<file path="config.mk">
export PLATFORM = asap7
export DESIGN_NAME = alu_arbiter
export DESIGN_NICKNAME = d
export VERILOG_FILES = /design/src/rtl/alu_pkg.sv /design/src/rtl/rr_arbiter.sv /design/src/rtl/alu_arbiter.sv
export SDC_FILE = /design/constraint.sdc
export NUM_CORES = 1
export LEC_CHECK = 0
export CORE_MARGIN = 0.75
export CORE_UTILIZATION = 42
export CORNER = WC
export DETAILED_ROUTE_END_ITERATION = 12
export DONT_BUFFER_PORTS = 1
export GPL_ROUTABILITY_DRIVEN = 0
export PLACE_DENSITY = 0.62
export SLEW_MARGIN = 15
export SYNTH_ARGS = -nofsm -noshare
export SYNTH_HDL_FRONTEND = slang
export SYNTH_SLANG_ARGS = --single-unit
</file>
<file path="constraint.sdc">
# times in ps, capacitances in fF
create_clock -name clk -period 664 [get_ports clk]
set_input_delay 166 -clock clk [delete_from_list [all_inputs] [get_ports clk]]
set_output_delay 166 -clock clk [all_outputs]
set_load 10 [all_outputs]
</file>
<file path="src/rtl/alu_pkg.sv">
// Shared ALU op encodings and helpers used by every block that talks to the ALU.
package alu_pkg;

  localparam logic [2:0] OP_AND = 3'b000;
  localparam logic [2:0] OP_OR  = 3'b001;
  localparam logic [2:0] OP_ADD = 3'b010;
  localparam logic [2:0] OP_SUB = 3'b110;
  localparam logic [2:0] OP_SLT = 3'b111;

  // SLT reports "true" as all ones except the sign bit.
  localparam logic [31:0] SLT_TRUE = 32'h7FFF_FFFF;

  function automatic logic op_is_legal(input logic [2:0] op);
    case (op)
      OP_AND, OP_OR, OP_ADD, OP_SUB, OP_SLT: return 1'b1;
      default:                               return 1'b0;
    endcase
  endfunction

endpackage

</file>
<file path="src/rtl/rr_arbiter.sv">
// Round-robin arbiter: searches req starting just after last_grant and
// returns a one-hot grant plus its encoded index. Kept generic so other
// bus arbiters can reuse it.
module rr_arbiter #(
  parameter int N = 2,
  localparam int IW = (N > 1) ? $clog2(N) : 1
) (
  input  logic [N-1:0]  req,
  input  logic [IW-1:0] last_grant,
  input  logic          enable,
  output logic [N-1:0]  gnt,
  output logic [IW-1:0] idx
);

  int   cand;
  logic found;

  // Priority scan from last_grant+1, wrapping modulo N; idx is valid even when
  // enable is low so callers can peek at the next winner.
  always_comb begin
    gnt   = '0;
    idx   = '0;
    found = 1'b0;
    cand  = 0;
    for (int k = 1; k <= N; k++) begin
      cand = int'(last_grant) + k;
      if (cand >= N) cand = cand - N;
      if (!found && req[cand[IW-1:0]]) begin
        found = 1'b1;
        idx   = cand[IW-1:0];
      end
    end
    if (enable && found) gnt[idx] = 1'b1;
  end

endmodule

</file>
<file path="src/rtl/alu_arbiter.sv">
// Shares one ALU among NUM_REQ requesters and buffers each result in a
// single tagged response slot.
//
// state | meaning
// EMPTY | rsp_valid=0, slot free, a grant may issue
// FULL  | rsp_valid=1, slot holds a result; refill allowed only with rsp_ready
module alu_arbiter
  import alu_pkg::*;
#(
  parameter int NUM_REQ = 2,
  localparam int ID_W = (NUM_REQ > 1) ? $clog2(NUM_REQ) : 1
) (
  input  logic                 clk,
  input  logic                 rst,
  input  logic [NUM_REQ-1:0]   req_valid,
  output logic [NUM_REQ-1:0]   req_ready,
  input  logic [NUM_REQ*32-1:0] req_a,
  input  logic [NUM_REQ*32-1:0] req_b,
  input  logic [NUM_REQ*3-1:0]  req_op,
  output logic [31:0]          alu_a,
  output logic [31:0]          alu_b,
  output logic [2:0]           alu_control,
  output logic                 alu_rst,
  input  logic [31:0]          alu_result,
  output logic                 rsp_valid,
  input  logic                 rsp_ready,
  output logic [ID_W-1:0]      rsp_id,
  output logic [31:0]          rsp_result,
  output logic                 rsp_zero,
  output logic                 rsp_err
);

  logic [ID_W-1:0]    last_grant;
  logic [ID_W-1:0]    gnt_idx;
  logic [NUM_REQ-1:0] gnt;
  logic               can_issue;
  logic               granted;
  logic [31:0]        sel_a;
  logic [31:0]        sel_b;
  logic [2:0]         sel_op;
  logic               sel_legal;

  // The slot can take a new result when empty or when it drains this cycle.
  assign can_issue = !rsp_valid || rsp_ready;

  rr_arbiter #(.N(NUM_REQ)) u_rr (
    .req        (req_valid),
    .last_grant (last_grant),
    .enable     (can_issue && !rst),
    .gnt        (gnt),
    .idx        (gnt_idx)
  );

  assign granted   = |gnt;
  assign req_ready = gnt;

  // Operand mux keyed on the one-hot grant; idles at 0/0/ADD.
  always_comb begin
    sel_a  = '0;
    sel_b  = '0;
    sel_op = OP_ADD;
    for (int i = 0; i < NUM_REQ; i++) begin
      if (gnt[i]) begin
        sel_a  = req_a[32*i +: 32];
        sel_b  = req_b[32*i +: 32];
        sel_op = req_op[3*i +: 3];
      end
    end
  end

  assign sel_legal   = op_is_legal(sel_op);
  assign alu_a       = sel_a;
  assign alu_b       = sel_b;
  // Illegal codes never reach the ALU; it sees a harmless ADD instead.
  assign alu_control = (granted && sel_legal) ? sel_op : OP_ADD;
  assign alu_rst     = rst;
  assign rsp_zero    = (rsp_result == '0);

  // Response slot: capture on grant, otherwise drain when consumed.
  always_ff @(posedge clk) begin
    if (rst) begin
      rsp_valid  <= 1'b0;
      rsp_id     <= '0;
      rsp_result <= '0;
      rsp_err    <= 1'b0;
      last_grant <= ID_W'(NUM_REQ - 1);
    end else if (granted) begin
      rsp_valid  <= 1'b1;
      rsp_id     <= gnt_idx;
      last_grant <= gnt_idx;
      rsp_result <= sel_legal ? alu_result : '0;
      rsp_err    <= !sel_legal;
    end else if (rsp_ready) begin
      rsp_valid  <= 1'b0;
    end
  end

endmodule
</file>
==> impl_metrics.toml <==
[status]
status = "finished, final reports clean"

[routing]
wl_per_cell_um = 2.74
vias = 3118
avgViaCountPerCell = 8.73
drt-total-wl_um = 977
first_iter_violations = 92
drc = 0
final_antenna_net_count = 0
dr.pass1.iters = 4

[final_layout]
area_delta_synth_final_pct = 2.51
fillers = 387
drive_gt1_frac = 0.325
fin_area_um2 = 37.6
regArea_um2 = 10.5
fin_nets = 459
multiInputGateArea_um2 = 14.9
antenna_cells = 0
stdcell_count = 357

[power_and_ir_drop]
p_leak_uw = 0.510
total_power_uw = 172
ir_drop_v = 0.00101
power.density_mw_per_mm2 = 4590

[timing]
worstMarginPinSlew_ps = 174
hold_viol = 0
whs_ps = 63.0
maxSlewHeadroom = 0.456
fin_crit_ps = 639
setup_viol = 0
drv_slew = 0
clock.fmax_mhz = 1570
fin_crit_sh = 0.962
clock_skew_ps = 9.63
grt_setup_unrepaired = "false"
final.setup.tns_ps = 0

[clock_tree]
clkTransAtPathRegs_ps = 58
htree_levels = 2
numCtsBuffers = 5
cts_tree = "built"
clk_latency_ps = 80
cts_hold_buffers = 0
clk_path_buf_depth = 2
ctsRootBufferMaster = "BUFx2"
cts.sinks = 36

[worst_setup_path]
reg2reg_slack_ps = 199
endpoint_kind = "primary output"
crit_arrival_ps = 473
rr_endpoint = "rsp_result[23]"
crit_fanout = 52
reg2reg_from = "rsp_valid"
startpoint_type = "flip-flop"
ff2ff_path_depth = 6
worstSetupEndpoint = "alu_control[2]"
cp_data_required_time_ps = 498
worstSetupPathType = "flip-flop to primary output"
crit_path_start = "rsp_valid"

[yosys]
yosysSeqAreaShare = 0.286
synth-seq-cells = 36
synth_top_cell_by_area = "AO32x1"
synthesis.area_um2 = 36.7
synth_nets = 504
syn_inst = 333
yosysWarnings = 1
synth_cell_types = 21
avgSynthCellArea_um2 = 0.110
synth_top_area_frac = 0.312
synthTopCellsByArea = "AO32x1, DFFHQNx1, BUFx2, INVx1, BUFx3"

[floorplanning]
dieHeight_um = 10.8
initial_core_util = 0.430
num_rows = 34
die_area_um2 = 118
die_w_um = 10.8
io_pins = 277
core_um2 = 85.3

[global_routing]
grt_pass1_wl_um = 1450
grt_max_degree = 66
grt_pass1_vias = 2927
grt.overflow.total = 0
grt_use_total = 0.0928

[placement]
dpl.hpwl_um = 800
port_buffers = 0
placed_area_um2 = 36.6
dp_cells = 347

[hold_path]
min_path_type = "input port to flip-flop"
hp-start = "rst"

[job]
cap_viol_max_count = 0
layout make-up:
type	count	area share
Sequential cell	36	0.279
Inverter	39	0.0454
Clock buffer	7	0.0206
Tap cell	68	0.0528
Multi-Input combinational cell	131	0.397
Timing Repair Buffer	75	0.202
Clock inverter	1	0.00272
power breakdown:
| group | internal (uW) | switching [uW] |
|---|---|---|
| clock | 16.7 | 17.5 |
| sequential | 56.7 | 2.48 |
| combinational | 20.5 | 57.9 |
registers in the layout, indices dropped and copies added (netlist names):
signal      count
rsp_valid       1
rsp_id          1
rsp_err         1
rsp_result     32
last_grant      1
layer usage:
metal	wire [um]	up-vias	global-route usage
M1	-	1078	-
M7	0	-	0
M3	395	410	0.164
M5	99	2	0.0491
M4	206	150	0.0773
M6	0	0	0
M2	276	1478	0.171
worst max-delay path, cell delays in order (launching register included):
cell,delay [ps]
DFFHQNx1,93
OR2x2,42
AND4x2,73
BUFx6f,57
AO32x1,58
AND2x2,64
placed cells by master (no fill, tap or decap):
cell type	instances
OA21x2	3
NOR2x1	3
AO21x1	1
NAND2x1	1
NAND3x1	1
AND4x2	1
BUFx10	2
AOI22x1	2
BUFx6f	19
AO32x1	98
OR2x2	2
BUFx2	12
AND2x2	3
OA211x2	2
AOI21x1	3
DFFHQNx1	36
BUFx3	48
INVx1	39
INVx5	1
OR3x1	1
AND5x1	4
AND4x1	5
AND3x1	1
BUFx5	1
how the worst min path moves through the flow:
| stage | to | depth (start not counted) | slack [ps] |
|---|---|---|---|
| floorplan | rsp_valid | 2 | 102 |
| global placement | rsp_valid | 2 | 105 |
| detailed placement | rsp_valid | 2 | 109 |
| CTS | rsp_valid | 1 | 61 |
| global route | rsp_valid | 1 | 58 |
| finish | rsp_valid | 1 | 63 |
through the flow:
stage / util / worst slack, ps
6_report: 0.441 / 25.1
3_3_place_gp: 0.429 / 49.8
5_1_grt: 0.441 / 5.15
3_5_place_dp: 0.429 / 47.1
2_1_floorplan: - / 3.82
4_1_cts: 0.439 / 11.8
cells in the mapped netlist:
cell type  number
AOI22x1         2
AND4x1          5
BUFx4f          2
INVx1          39
NOR2x1          3
OR3x1           1
AND3x1          1
BUFx3          13
NAND3x1         1
NAND2x1         1
AO21x1          1
AO32x1         98
AND2x2          3
BUFx2         112
AND4x2          1
AOI21x1         3
DFFHQNx1       36
AND5x1          4
OR2x2           2
OA211x2         2
OA21x2          3
cell families after synthesis:
logic type             share of synthesized area
AOI/OAI and AO/OA                          0.346
and+or+nand+nor                           0.0605
DFF                                        0.286
buffers and inverters                      0.307
timing repair:
action / 4_1_cts / 5_1_grt
gates resized for setup: 0 / 0
setup buffers: 0 / 2
endpoints found under the setup margin: 0 / 2
Note: power is estimated with default switching activity, not from simulation.
